[config.mk]
export PLATFORM = asap7
export DESIGN_NAME = bcd_down2
export DESIGN_NICKNAME = d
export VERILOG_FILES = /design/src/rtl/bcd_down2.sv
export SDC_FILE = /design/constraint.sdc
export NUM_CORES = 1
export LEC_CHECK = 0
export CAP_MARGIN = 5
export CELL_PAD_IN_SITES_DETAIL_PLACEMENT = 1
export CELL_PAD_IN_SITES_GLOBAL_PLACEMENT = 1
export CORE_UTILIZATION = 30
export CORNER = BC
export DETAILED_ROUTE_END_ITERATION = 12
export DONT_BUFFER_PORTS = 1
export PLACE_DENSITY = 0.59
export SLEW_MARGIN = 10
export SYNTH_ARGS = -nofsm -noshare
export SYNTH_HDL_FRONTEND = slang
export SYNTH_SLANG_ARGS = --single-unit
[constraint.sdc]
# times in ps, capacitances in fF
create_clock -name clk -period 140 [get_ports clk]
set_input_delay 14 -clock clk [delete_from_list [all_inputs] [get_ports clk]]
set_output_delay 14 -clock clk [all_outputs]
set_load 5 [all_outputs]
[src/rtl/bcd_down2.sv]
// -----------------------------------------------------------------------------
// bcd_down2 - two-digit BCD countdown timer.
//
// Loads a two-digit BCD value (each digit clamped to 9), then decrements once
// per sampled x pulse while running. A decrement that lands on 00 pulses done
// for one cycle. With WRAP = 0 the count parks at 00 in EXPIRED. With WRAP = 1
// the count keeps running and the next x takes 00 to 99.
//
// Parameters:
//   WRAP      0 = stop at 00 and expire, 1 = wrap 00 -> 99 and keep running
// Ports:
//   clk       rising-edge clock
//   reset     asynchronous active-low reset
//   x         decrement request, sampled each rising edge
//   load      parallel load strobe (wins over x)
//   load_val  [7:4] tens digit, [3:0] ones digit
//   bcd_ones  registered ones digit, 0-9
//   bcd_tens  registered tens digit, 0-9
//   busy      high while in RUN
//   zero      high when the count is 00
//   done      one-cycle pulse when a decrement produces 00
// -----------------------------------------------------------------------------
module bcd_down2 #(
    parameter bit WRAP = 1'b0
) (
    input  logic       clk,
    input  logic       reset,
    input  logic       x,
    input  logic       load,
    input  logic [7:0] load_val,
    output logic [3:0] bcd_ones,
    output logic [3:0] bcd_tens,
    output logic       busy,
    output logic       zero,
    output logic       done
);

    typedef enum logic [1:0] {
        IDLE    = 2'd0,
        RUN     = 2'd1,
        EXPIRED = 2'd2
    } state_t;

    state_t     state, state_next;
    logic [3:0] ones_next, tens_next;
    logic       done_next;

    logic [3:0] load_ones, load_tens;
    logic       count_zero;

    // Each digit is clamped on its own so a bad nibble never becomes a non-BCD count.
    assign load_ones  = (load_val[3:0] > 4'd9) ? 4'd9 : load_val[3:0];
    assign load_tens  = (load_val[7:4] > 4'd9) ? 4'd9 : load_val[7:4];
    assign count_zero = (bcd_ones == 4'd0) && (bcd_tens == 4'd0);

    // NOTE: every variable gets its hold value first so no path leaves one unassigned, which would infer a latch.
    always_comb begin
        state_next = state;
        ones_next  = bcd_ones;
        tens_next  = bcd_tens;
        done_next  = 1'b0;

        if (load) begin
            // Load beats x in every state; a simultaneous decrement is dropped.
            ones_next  = load_ones;
            tens_next  = load_tens;
            state_next = ((load_ones == 4'd0) && (load_tens == 4'd0)) ? IDLE : RUN;
        end else if ((state == RUN) && x) begin
            if (count_zero) begin
                // Only reachable with WRAP = 1: RUN at 00 rolls over to 99 silently.
                if (WRAP) begin
                    ones_next = 4'd9;
                    tens_next = 4'd9;
                end else begin
                    state_next = EXPIRED;
                end
            end else if (bcd_ones != 4'd0) begin
                ones_next = bcd_ones - 4'd1;
                if ((bcd_ones == 4'd1) && (bcd_tens == 4'd0)) begin
                    done_next  = 1'b1;
                    state_next = WRAP ? RUN : EXPIRED;
                end
            end else begin
                // Borrow: ones is 0 so tens must be nonzero here.
                ones_next = 4'd9;
                tens_next = bcd_tens - 4'd1;
            end
        end
    end

    // NOTE: state registers use non-blocking assignments so every flop samples pre-edge values.
    always_ff @(posedge clk or negedge reset) begin
        if (!reset) begin
            state    <= IDLE;
            bcd_ones <= 4'd0;
            bcd_tens <= 4'd0;
            done     <= 1'b0;
        end else begin
            state    <= state_next;
            bcd_ones <= ones_next;
            bcd_tens <= tens_next;
            done     <= done_next;
        end
    end

    // Decodes of registered state only; no input reaches an output combinationally.
    assign busy = (state == RUN);
    assign zero = count_zero;

endmodule

=== Word-level counts from Yosys, hierarchy flattened ===
Cells that the tools add are included.

* Bits in registers: 11
* Bits of input ports: 12
* Output and inout bits: 11
* Logic and storage cells: 48

* Add/subtract/negate cells: 2
* Magnitude comparators: 2
* Eq/ne operators: 4
* Muxes and demuxes: 21
* Reductions and logical operators: 15

{| class="wikitable"
|+ Operators by type and width
! kind !! count
|-
| $mux 4 || 10
|-
| $logic_not 4->1 || 4
|-
| $mux 2 || 5
|-
| $gt 4x4->1 const B || 2
|-
| $sub 4x1->4 const B || 2
|-
| $mux 1 || 6
|-
| $reduce_and 3->1 || 2
|-
| $reduce_bool 3->1 || 2
|-
| $eq 4x1->1 const B || 1
|-
| $logic_and 1x1->1 || 4
|-
| $ne 2x2->1 const B || 2
|-
| $reduce_bool 4->1 || 1
|-
| $eq 2x1->1 const B || 1
|-
| $reduce_and 2->1 || 1
|-
| $reduce_bool 2->1 || 1
|}

=== Longest topological paths before layout ===
Gate-level depths: netlist of run 1.

* Depth after elaboration: 7
* Gate-level depth with buffers: 4
* Mapped depth without buffers: 4

=== Worst setup path after synthesis of run 1 ===
Ideal clock, no wire load.

* Kind: flip-flop to flip-flop
* Start point: register bcd_ones[1]
* End point: register bcd_ones[3]
* Library setup time: 14.7 ps
* Arrival: 146.0 ps
* Data required time: 125.3 ps
* Setup slack: -20.7 ps
* Cell stages (with the launch flop): 5
* Path buffers: 0
* Clock period less this slack: 160.7 ps
* Cells stage by stage: DFFASRHQNx1 AND4x1 AND4x2 AO21x1 OA21x2

* Cells in the longest elaborated chain, start to end: 5
* Elaborated cells between the ends (all ways): 10
* Those cells by class: 1 x add/sub; 1 x eq/ne; 4 x mux; 4 x reduce/logical

{| class="wikitable"
|+ RTL lines
! item !! RTL line !! text
|-
| from (decl) || 31 || <nowiki>output logic [3:0] bcd_ones,</nowiki>
|-
| from (signal assigned) || 100 || <nowiki>bcd_ones <= ones_next;</nowiki>
|-
| $sub 4x1->4 / $reduce_bool 4->1 (equally long branches) || 78, 77 ||
|-
| $mux 4 || 77 || <nowiki>end else if (bcd_ones != 4'd0) begin</nowiki>
|-
| $mux 4 || 69 || <nowiki>if (count_zero) begin</nowiki>
|-
| $mux 4 || 68 || <nowiki>end else if ((state == RUN) && x) begin</nowiki>
|-
| $mux 4 || 63 || <nowiki>if (load) begin</nowiki>
|}

Several ways; a longest one is shown, not always the timed one. The select of a mux whose other input is x is not followed.
A chain may end at the register's enable or synchronous reset.

=== Worst setup path in the final report of run 1 ===
* Start point: register bcd_ones[0]
* End point: output port zero

* Cells in the longest elaborated chain, start to end: 2

{| class="wikitable"
|+ RTL lines
! item !! RTL line !! text
|-
| $logic_not 4->1 || 54 || <nowiki>assign count_zero = (bcd_ones == 4'd0) && (bcd_tens == 4'd0);</nowiki>
|-
| $logic_and 1x1->1 || 54 ||
|-
| to (decl) || 34 || <nowiki>output logic zero,</nowiki>
|}

Every way passes these cells.

==> results.md, run 1 <==
Placement:
- At the end of routability-driven placement, the weighted congestion stood at 0.492.
- Port buffering added 0 buffers.
- The half-perimeter wire length of the detailed placement result is 214 µm.
- The area after detailed placement is 13.9 µm².

GRT:
- Global routing used 5.76% of the available tracks across all layers.
- Entering global routing, the biggest net connects 12 pins.
- Summed over all layers, the global routing overflow is 0.
- The number of global-route vias before repair came to 976.
- The first global-routing pass estimated 430 µm of wire.

Floorplan:
- The floorplan has 21 rows.
- The full die area is 62.3 µm².
- The initial core utilization is 31.5%.
- The die span in y is 7.89 µm.
- The core region is 33.1 µm².
- Pin placement for this block handled 23 I/O pins.
- The die width is 7.89 µm.

Synth:
- For this run, the leading register cell type out of synthesis is DFFASRHQNx1_ASAP7_75t_R.
- The warning count from the yosys run is 1.
- The count of unique library cells instantiated by Yosys is 25.
- The proportion of netlist area held by the largest area contributor is 40.0%.
- Ranked by instance count, the synthesized netlist is headed by 15 x INVx1_ASAP7_75t_R, 11 x DFFASRHQNx1_ASAP7_75t_R, 8 x OA21x2_ASAP7_75t_R.
- The share of async-settable or async-resettable flops after synthesis is 100%.
- After synthesis, the mean cell area works out to 0.132 µm².
- Yosys instantiated no cell more often than INVx1_ASAP7_75t_R.
- Of the synthesized area, sequential elements account for 40.0%.
- The synthesized instance count is 79.
- The total of flip-flops plus latches after synthesis is 11.
- DFFASRHQNx1_ASAP7_75t_R takes more of the synthesized area than any other cell.
- Summing every instance area after synthesis gives 10.4 µm².
- Sorting the synthesized cells by area gives the leading types as DFFASRHQNx1_ASAP7_75t_R 40%, OA21x2_ASAP7_75t_R 7.8%, INVx1_ASAP7_75t_R 6.3%, AOI211x1_ASAP7_75t_R 5.0%, AO21x1_ASAP7_75t_R 3.4%.

Critical path:
- The launching element type of the critical path is a flip-flop.
- The critical-path maximum fanout is 3.
- Data arrives at the worst endpoint at 145 ps.
- The required time of the critical path is 126 ps.
- For the worst flop-to-flop path, the logic depth is 4.
- The destination of the worst register-to-register timing path is bcd_ones[3].
- Across all register-to-register paths, the minimum setup slack is -15 ps.
- In this run the critical register-to-register path is launched from bcd_ones[0].
- The endpoint type of the worst setup path is an output pin.
- The critical path start-end classification is flip-flop to output pin.

Status:
- The checks that failed: setup timing.
- The run finished, with violations left.

Power and ir drop:
- The largest vdd supply drop is 8.76 mV.
- Power spread over the standard cell area amounts to 23,800 mW/mm².
- The static leakage power is 8.60 nW.

Detailed routing:
- In this run, the number of DRC markers left after iteration 0 of detailed routing was 14.
- The length of routed wiring on M2 is 103 µm.
- Detailed routing inserted a total of 927 vias.
- After detailed routing, the M3 layer carries 124 µm of wire.
- The average routed wire per standard cell is 1.56 µm.
- Wire segments on M4 add up to 26 µm in the final route.
- The mean number of vias per cell is 5.39.
- The total detailed-routing wirelength is 269 µm.
- Before antenna repair, the detailed router went through 2 iterations.
- The count of nets left with antenna violations once routing finished came out at 0.
- The remaining design rule violation count is 0.

Cells and area:
- The net count of the finished layout is 143.
- The final instance area is 15.9 µm².
- Compared with the post-synthesis result, the final layout area differs by 52.4%.
- For this run, the share of the core covered by cells in the final layout is 48.1%.
- The count of fill cells added during filler insertion is 234.
- The share of cells above drive strength 1 is 52.3%.
- The count of inserted antenna diode cells is 0.

Hold path:
- The worst hold path passes through 2 cells.
- The capture endpoint of the worst hold path is bcd_ones[3].
- The type of the most critical hold path is primary input to flip-flop.
- The origin of the worst min-delay path is load.

CTS:
- TritonCTS built the clock tree.
- No sink is reached through more buffers than the 2 on the longest clock path.
- Clock-pin slew was measured on the worst setup and hold paths at 16 ps.
- The number of sinks on the clock net is 11.
- The count of H-tree levels built during CTS is 1.
- The number of buffers created by CTS is 3.
- The clock root buffer master is BUFx2_ASAP7_75t_R.
- At the later pin of the worst-skew pair, clock insertion delay measures 30 ps.

Timing:
- Setup violations remaining at the end of the flow were counted as 11.
- Hold timing on the final database bottoms out at a slack of 1.84 ps.
- Setup repair after global routing could not meet its margin everywhere.
- The smallest clock period supported by the final layout is computed as 159 ps.
- Based on the critical path, the design can be clocked at up to 6300 MHz.
- The worst setup margin is -18.7 ps.
- The total count of hold-check failures in the final report was 0.
- The post-route clock period utilization is 113%.
- In this run the tightest slew margin relative to its limit is 88.9%.
- The final count of pins violating max slew is 0.
- The clock skew is 1.58 ps.
- For the pin with the worst max-slew slack, the measured transition is 35.5 ps.

Run:
- The max-cap check violation count is 0.
==> report_power, final <==
part	internal (mW)	leakage, nW	switching [mW]
combinational	0.0895	7.18	0.0936
clock	0.0379	0.174	0.0412
sequential	0.107	1.25	0.00806
==> sequential cells by signal, indices dropped and copies added (netlist names) <==
name,count
state,2
bcd_tens,4
bcd_ones,4
done,1
==> through the flow <==
stage          setup TNS [ps]  std cells  total power [mW]  setup slack, ps
2_1_floorplan           -85.1         89             0.224            -19.1
3_3_place_gp            -56.9        151             0.274            -12.4
3_5_place_dp            -62.2        151             0.274            -13.4
4_1_cts                  -101        170             0.376            -20.1
5_1_grt                  -140        172             0.390            -21.9
6_report                 -106        172             0.378            -18.7
==> worst max-delay path by stage <==
stage	startpoint	end	slack [ps]	cells after the start
2_1_floorplan	bcd_ones[1]	bcd_ones[3]	-19	4
3_3_place_gp	bcd_ones[3]	bcd_ones[3]	-12	4
3_5_place_dp	bcd_ones[0]	bcd_ones[3]	-13	4
4_1_cts	bcd_ones[3]	zero	-20	4
5_1_grt	bcd_ones[0]	zero	-22	4
6_report	bcd_ones[0]	zero	-19	4
==> logic make-up (layout without fill, tap and decap cells) <==
group / after synthesis / in the layout / share of synthesized area, %
AND/OR/NAND/NOR: 22 / 22 / 20.0
buffers and inverters: 17 / 58 / 7.69
other: 1 / 11 / 0.420
AO/OA/AOI/OAI: 28 / 28 / 31.9
flip-flops: 11 / 11 / 40.0
==> timing repair <==
action / in CTS / in global routing
hold buffers: 13 / 0
pin swaps: 3 / 4
setup buffers: 2 / 2
gates resized for setup: 12 / 3
endpoints found under the hold margin: 19 / 0
endpoints found under the setup margin: 14 / 15
==> final cells by class <==
class / count / area [µm²] / share of cell area (%)
multi-input cells: 50 / 5.61 / 35.3
flip-flops and latches: 11 / 4.17 / 26.2
repair buffers: 39 / 3.40 / 21.4
well taps: 42 / 1.22 / 7.71
inverters: 15 / 0.714 / 4.50
tie cells: 11 / 0.481 / 3.03
clock buffers: 4 / 0.292 / 1.83
==> worst max-delay path, cell delays in order, from the launching register on <==
cell and delay, ps:
DFFASRHQNx1_ASAP7_75t_R 44, AND4x1_ASAP7_75t_R 27, BUFx3_ASAP7_75t_R 15, AND2x4_ASAP7_75t_R 15, BUFx6f_ASAP7_75t_R 13
==> metal layers <==
metal  GRT usage, %  share of wire, %
M7                0                 0
M6                0                 0
M5             2.02               5.6
M4             2.50               9.7
M3             11.3                46
M2             12.5                38
==> placed cells by master, fill, tap and decap left out <==
| cell type | synthesis | routed |
|---|---|---|
| AOI211x1_ASAP7_75t_R | 3 | 3 |
| NAND2x2_ASAP7_75t_R | 0 | 1 |
| AO21x2_ASAP7_75t_R | 2 | 3 |
| AND4x1_ASAP7_75t_R | 2 | 2 |
| NAND2x1_ASAP7_75t_R | 3 | 2 |
| BUFx3_ASAP7_75t_R | 0 | 23 |
| AO21x1_ASAP7_75t_R | 4 | 3 |
| AND2x2_ASAP7_75t_R | 3 | 1 |
| INVx1_ASAP7_75t_R | 15 | 13 |
| OA211x2_ASAP7_75t_R | 3 | 3 |
| BUFx6f_ASAP7_75t_R | 0 | 3 |
| AND4x2_ASAP7_75t_R | 1 | 1 |
| OR2x2_ASAP7_75t_R | 2 | 2 |
| OA21x2_ASAP7_75t_R | 8 | 8 |
| OR5x1_ASAP7_75t_R | 2 | 2 |
| OAI22x1_ASAP7_75t_R | 1 | 1 |
| BUFx2_ASAP7_75t_R | 2 | 17 |
| AOI21x1_ASAP7_75t_R | 1 | 1 |
| AND3x1_ASAP7_75t_R | 3 | 3 |
| AND2x4_ASAP7_75t_R | 0 | 2 |
| OR3x1_ASAP7_75t_R | 2 | 1 |
| AO32x1_ASAP7_75t_R | 2 | 2 |
| AO31x2_ASAP7_75t_R | 1 | 1 |
| NOR2x1_ASAP7_75t_R | 2 | 2 |
| OR4x1_ASAP7_75t_R | 1 | 1 |
| OR3x2_ASAP7_75t_R | 0 | 1 |
| TIEHIx1_ASAP7_75t_R | 1 | 11 |
| DFFASRHQNx1_ASAP7_75t_R | 11 | 11 |
| OAI21x1_ASAP7_75t_R | 3 | 3 |
| INVx4_ASAP7_75t_R | 0 | 1 |
| INVx2_ASAP7_75t_R | 0 | 1 |
| AND5x1_ASAP7_75t_R | 1 | 1 |
Power figures use the tool's default switching activity.
==> inputs of run 2 (changes only) <==
--- a/config.mk
+++ b/config.mk
@@ -10,6 +10,7 @@
 export CELL_PAD_IN_SITES_GLOBAL_PLACEMENT = 1
 export CORE_UTILIZATION = 30
 export CORNER = BC
+export CTS_CLUSTER_DIAMETER = 8
 export DETAILED_ROUTE_END_ITERATION = 12
 export DONT_BUFFER_PORTS = 1
 export PLACE_DENSITY = 0.59
@@ -17,3 +18,4 @@
 export SYNTH_ARGS = -nofsm -noshare
 export SYNTH_HDL_FRONTEND = slang
 export SYNTH_SLANG_ARGS = --single-unit
+export TNS_END_PERCENT = 20
==> results.md, run 2 (synthesis gave the netlist of run 1 again) <==
Cells and area:
- The largest registers in the layout are bcd_ones x4, bcd_tens x4, state x2.
- The final non-filler cell total is 173 (+0.58%).
- The multi-input combinational cell area is 5.54 µm² (-1.3%).
- The area of all sequential standard cells is 4.17 µm² (unchanged).
- In the layout the commonest cells are 24 x BUFx3_ASAP7_75t_R, 18 x BUFx2_ASAP7_75t_R, 12 x INVx1_ASAP7_75t_R.
- The share of cells above drive strength 1 came to 51.9% (-0.40 points).
- The layout overhead on the synthesized area is 52.6% (about the same).
- The final standard cell utilization of the core is 48.1% (about the same).
- The count of fill cells added during filler insertion came to 243 (+3.8%).
- The count of inserted antenna diode cells is 0 (unchanged).
- The final instance area is 15.9 µm² (about the same).
- The commonest non-fill, non-tap cell in the layout is BUFx3_ASAP7_75t_R.
- The total number of nets in the final design is 144 (+0.70%).

GRT:
- The number of global-route vias before repair is 991 (+1.5%).
- The total routing usage reported by global routing is 6.08% (+0.31 points).
- The largest net degree at the start of global routing came to 12 (unchanged).
- The wire length of the first global-routing pass was 453 µm (+5.3%).
- The total grt overflow came to 0 (unchanged).

Hold path:
- The tightest min-delay check is of the primary input to flip-flop type.

Detailed routing:
- The M4 wire length was 29 µm (+12%).
- The length of routed M3 wiring is 135 µm (+8.9%).
- The average routed wire per standard cell is 1.64 µm (+4.6%).
- The post-route antenna net violation count is 0 (unchanged).
- The length of routed wiring on M2 is 101 µm (-1.9%).
- The remaining design rule violation count is 0 (unchanged).
- The total number of vias came to 984 (+6.1%).
- The total detailed-routing wirelength is 283 µm (+5.2%).
- The number of DRC violations after detailed-routing iteration 0 is 2 (-12).
- The mean number of vias per cell came to 5.69 (+5.5%).
- The number of detailed-route iterations in the first pass came to 2 (unchanged).

Timing:
- The total negative slack is -145 ps (-38.9 ps).
- The worst relative slew slack is 87.5% (-1.4 points).
- The transition time at the pin with the least slew margin came to 40.1 ps (+4.56 ps).
- The total count of hold-check failures in the final report is 0 (unchanged).
- The final hold slack is 2.07 ps (+0.230 ps).
- The clock skew is 2.09 ps (+0.510 ps).
- The final count of pins violating max slew came to 0 (unchanged).
- The post-route clock period utilization is 113% (about the same).
- The worst setup margin was -18.8 ps (-0.152 ps).
- The final critical path time including I/O delays and setup was 159 ps (+0.152 ps).
- The achievable clock frequency came to 6300 MHz (about the same).
- The count of final setup violators is 13 (+2).
- Setup repair after global routing could not meet its margin everywhere.

Run:
- The max-cap check violation count came to 0 (unchanged).

Floorplan:
- The initial core utilization came to 31.5% (unchanged).
- The die width is 7.89 µm (unchanged).
- The number of top-level design ports is 23 (unchanged).
- The core area was 33.1 µm² (unchanged).
- The number of rows in the core area is 21 (unchanged).
- The die span in y is 7.89 µm (unchanged).
- The full die area was 62.3 µm² (unchanged).

Critical path:
- The launching element type of the critical path is a flip-flop.
- The critical-path maximum fanout came to 2 (-1).
- STA classifies the critical path endpoint as an output pin.
- The required time of the critical path came to 126 ps (about the same).
- The setup path with the least slack is of type flip-flop to output pin.
- The arrival time reported for the critical path endpoint is 145 ps (about the same).

CTS:
- The number of buffers created by CTS is 3 (unchanged).
- The number of sinks on the clock net is 11 (unchanged).
- The TritonCTS clock tree is built.
- The CTS clock-pin slew for the worst setup and hold paths came to 18 ps (+2 ps).
- The number of buffers on the longest clock path is 2 (unchanged).
- The count of H-tree levels built during CTS is 1 (unchanged).
- Clock tree synthesis selected as its root buffer the cell BUFx2_ASAP7_75t_R.
- The later-pin clock latency in the skew report is 31 ps (about the same).

Power and ir drop:
- The share of power burned in combinational logic is 42.7% (-5.8 points).
- The static leakage power came to 8.60 nW (about the same).
- The sequential share of power is 27.8% (-2.7 points).
- The power density over the cells was 26,100 mW/mm² (+9.9%).
- The total power is 0.415 mW (+10%).
- The power dissipated by switching net loads is 0.145 mW (+1.5%).
- The net switching fraction of the power came to 34.9% (-2.9 points).
- The design internal power is 0.270 mW (+15%).
- The largest vdd supply drop came to 13.9 mV (+59%).
- The clock share of power is 29.4% (+8.4 points).

Status:
- The checks that failed: setup timing.
- The flow ran to the end, but the final reports show violations.

Placement:
- The area after detailed placement was 13.9 µm² (unchanged).
- The half-perimeter wire length of the detailed placement result is 219 µm (+2.3%).
- The cell count after placement came to 151 (unchanged).
- The worst slack at placement is -12.8 ps (+0.584 ps).
- The count of buffers from port buffering was 0 (unchanged).
- The routability-driven placement congestion ratio is 0.468 (-5.0%).
## run 2: cell count changes in the layout (fill, tap and decap cells not counted), sizes merged
cell and change:
BUF +1
## run 2: area by class of cell
type	instances	area share, %
multi-input combinational	50	34.8
sequential	11	26.2
timing repair buffer	40	21.0
tap	42	7.70
inverter	15	4.40
tie	11	3.02
clock buffer	4	2.84
## run 2: path summary, 6_finish.rpt
| kind | start | end | slack, ps | cells past startpoint |
|---|---|---|---|---|
| worst max-delay path | bcd_ones[2] | zero | -19 | 4 |
| worst min-delay path | load | bcd_ones[2] | 2 | 3 |
| worst max register to register | bcd_ones[2] | done | -16 | 5 |
| worst min register to register | state[1] | state[1] | 59 | 2 |
| max in group asynchronous | reset | bcd_tens[1] | 124 | 3 |
| min in group asynchronous | reset | state[1] | 5 | 3 |
## run 2: timing repair
item / in CTS / in global routing
endpoints found under the hold margin: 19 / 2
setup buffers: 2 / 1
pin swaps: 5 / 2
gates resized for setup: 7 / 1
hold buffers: 13 / 2
endpoints found under the setup margin: 15 / 14
## run 2: per-layer routing
layer	track usage (%)	part of all wire, %
M3	12.3	48
M4	2.92	10
M2	11.9	36
M5	2.74	6.0
M7	0	0
M6	0	0
## run 2: power groups by stage
stage          clock network [mW]  logic (mW)  registers [mW]
6_report                    0.122       0.177           0.116
5_1_grt                     0.126       0.185           0.116
3_5_place_dp                    0       0.156           0.118
3_3_place_gp                    0       0.155           0.118
4_1_cts                     0.122       0.176           0.116
2_1_floorplan                   0      0.0988           0.125
## run 2: critical path, stage by stage, from the launching register on
cell	delay (ps)
DFFASRHQNx1_ASAP7_75t_R	45
AND4x1_ASAP7_75t_R	26
BUFx3_ASAP7_75t_R	15
AND2x4_ASAP7_75t_R	14
BUFx6f_ASAP7_75t_R	13
==> inputs of run 3 (changes only) <==
--- a/config.mk
+++ b/config.mk
@@ -6,14 +6,14 @@
 export NUM_CORES = 1
 export LEC_CHECK = 0
 export CAP_MARGIN = 5
-export CELL_PAD_IN_SITES_DETAIL_PLACEMENT = 1
-export CELL_PAD_IN_SITES_GLOBAL_PLACEMENT = 1
 export CORE_UTILIZATION = 30
 export CORNER = BC
 export CTS_CLUSTER_DIAMETER = 8
 export DETAILED_ROUTE_END_ITERATION = 12
 export DONT_BUFFER_PORTS = 1
-export PLACE_DENSITY = 0.59
+export MAX_ROUTING_LAYER = M5
+export PLACE_DENSITY = 0.5
+export SKIP_LAST_GASP = 1
 export SLEW_MARGIN = 10
 export SYNTH_ARGS = -nofsm -noshare
 export SYNTH_HDL_FRONTEND = slang
==> results.md, run 3 (synthesis gave the netlist of run 1 again) <==
GRT:
- The total routing usage reported by global routing came to 7.48% (+1.4 points).
- The fraction of M2 tracks used by global routing is 12.3% (+0.44 points).
- The number of global-route vias before repair is 942 (-4.9%).
- The total grt overflow came to 0 (unchanged).
- The largest net degree at the start of global routing came to 12 (unchanged).
- The wire length of the first global-routing pass came to 425 µm (-6.2%).
- The M3 demand-to-capacity share in global routing is 11.1% (-1.3 points).
- The most utilized layer in the global route result is M2.
- The M4 track demand over resource in global routing came to 1.81% (-1.1 points).

Power and ir drop:
- The largest vdd supply drop is 8.55 mV (-39%).
- The total power came to 0.363 mW (-13%).
- The power density over the cells is 23,800 mW/mm² (-8.8%).
- The static leakage power was 7.85 nW (-8.7%).

CTS:
- The number of sinks on the clock net is 11 (unchanged).
- The later-pin clock latency in the skew report is 30 ps (about the same).
- The number of buffers on the longest clock path was 2 (unchanged).
- The count of H-tree levels built during CTS was 1 (unchanged).
- The CTS clock-pin slew for the worst setup and hold paths came to 16 ps (-2 ps).
- TritonCTS built the clock tree.
- The number of buffers created by CTS is 3 (unchanged).
- The clock root buffer master is BUFx2_ASAP7_75t_R.

Critical path:
- STA classifies the critical path endpoint as an output pin.
- STA classifies the critical path startpoint as a flip-flop.
- The critical path in this run is classified as flip-flop to output pin.
- The register-to-register setup slack is -14 ps (+2 ps).
- The required time of the critical path is 126 ps (about the same).
- The critical-path maximum fanout came to 2 (unchanged).
- The arrival time reported for the critical path endpoint is 142 ps (-2 ps).

Timing:
- Setup repair after global routing could not meet its margin everywhere.
- The transition time at the pin with the least slew margin came to 38.9 ps (-1.17 ps).
- The worst setup margin is -16.4 ps (+2.47 ps).
- The post-route clock period utilization is 112% (-1.8 points).
- The total count of hold-check failures in the final report is 0 (unchanged).
- The achievable clock frequency is 6400 MHz (+1.6%).
- The clock skew is 1.95 ps (-0.139 ps).
- The final count of pins violating max slew is 0 (unchanged).
- The count of final setup violators was 12 (-1).
- The final critical path time including I/O delays and setup is 156 ps (-2.47 ps).
- The worst relative slew slack is 87.8% (+0.37 points).

Cells and area:
- The total number of nets in the final design came to 139 (-3.5%).
- In the final layout, the registers with the most flip-flops are bcd_ones x4, bcd_tens x4, state x2.
- The final standard cell utilization of the core is 46.1% (-2.0 points).
- The commonest non-fill, non-tap cell in the layout is BUFx3_ASAP7_75t_R.
- The share of cells above drive strength 1 came to 47.6% (-4.3 points).
- The count of fill cells added during filler insertion came to 175 (-28%).
- The count of inserted antenna diode cells came to 0 (unchanged).
- In the layout the commonest cells are 22 x BUFx3_ASAP7_75t_R, 16 x BUFx2_ASAP7_75t_R, 15 x INVx1_ASAP7_75t_R.
- The final non-filler cell total came to 168 (-2.9%).
- Relative to the synthesized area, the layout overhead comes to 46.3%.

Placement:
- The routability-driven placement congestion ratio is 0.522 (+12%).
- The half-perimeter wire length of the detailed placement result was 204 µm (-6.9%).
- The worst slack at placement came to -12.9 ps (-0.0939 ps).
- The cell count after placement is 150 (-0.66%).
- The count of buffers from port buffering came to 0 (unchanged).

Floorplan:
- The number of top-level design ports is 23 (unchanged).
- The initial core utilization was 31.5% (unchanged).
- The full die area was 62.3 µm² (unchanged).
- The die width came to 7.89 µm (unchanged).
- The number of rows in the core area is 21 (unchanged).
- The die span in y is 7.89 µm (unchanged).
- The core area came to 33.1 µm² (unchanged).

Detailed routing:
- The mean number of vias per cell is 5.53 (-2.8%).
- The number of detailed-route iterations in the first pass is 2 (unchanged).
- The total detailed-routing wirelength is 252 µm (-11%).
- The total number of vias is 929 (-5.6%).
- The average routed wire per standard cell is 1.50 µm (-8.3%).
- The number of DRC violations after detailed-routing iteration 0 is 17 (+15).
- The remaining design rule violation count is 0 (unchanged).
- The post-route antenna net violation count was 0 (unchanged).

Hold path:
- The path class of the tightest hold or removal check is primary input to flip-flop.

Status:
- The flow ran to the end, but the final reports show violations.
- The checks that failed: setup timing.

Run:
- The max-cap check violation count was 0 (unchanged).
## run 3: cell count changes in the layout (fill, tap and decap cells not counted), sizes merged
cell / change
BUF: -5
## run 3: metrics by stage
| stage | instance area (µm²) | setup TNS (ps) | hold slack [ps] |
|---|---|---|---|
| after global routing | 15.3 | -161 | 0.933 |
| after global placement | 13.8 | -58.0 | -2.53 |
| after floorplan | 10.9 | -90.7 | -2.90 |
| final | 15.3 | -110 | 1.76 |
| after CTS | 15.2 | -112 | 0.908 |
| after detailed placement | 13.8 | -67.8 | -2.44 |
## run 3: per-layer routing
layer	wire length [µm]	vias up	share of wire (%)
M1	-	363	-
M2	96	502	38
M3	118	46	47
M4	21	18	8.3
M5	16	0	6.3
M6	0	0	0
M7	0	-	0
## run 3: where the power goes
| part | switching, mW | internal [mW] |
|---|---|---|
| clock | 0.0401 | 0.0379 |
| sequential | 0.00817 | 0.107 |
| combinational | 0.0881 | 0.0816 |
## run 3: layout make-up
| class | count | area [µm²] | area share, % |
|---|---|---|---|
| Inverter | 15 | 0.656 | 4.30 |
| Sequential cell | 11 | 4.17 | 27.3 |
| Clock buffer | 4 | 0.292 | 1.91 |
| Tap cell | 42 | 1.22 | 8.03 |
| Multi-Input combinational cell | 50 | 5.48 | 35.9 |
| Tie cell | 11 | 0.481 | 3.15 |
| Timing Repair Buffer | 35 | 2.95 | 19.3 |
## run 3: path summary, 6_finish.rpt
path	from	end	cells past startpoint
worst max-delay path	bcd_ones[1]	zero	4
worst min-delay path	x	done	2
worst max register to register	bcd_ones[1]	bcd_ones[3]	4
worst min register to register	state[1]	state[1]	2
max in group asynchronous	reset	bcd_tens[0]	3
min in group asynchronous	reset	bcd_ones[1]	3
## run 3: timing repair
item	CTS	global route
hold buffers	12	0
setup endpoints to repair	13	15
gates cloned	0	0
hold endpoints to repair	19	0
pin swaps	1	0
setup buffers	2	0
resized for setup	3	1
## run 3: critical path, cell delays in order, from the launching register on
cell	delay (ps)
DFFASRHQNx1_ASAP7_75t_R	44
AND4x1_ASAP7_75t_R	25
BUFx3_ASAP7_75t_R	15
AND2x4_ASAP7_75t_R	14
BUFx6f_ASAP7_75t_R	13
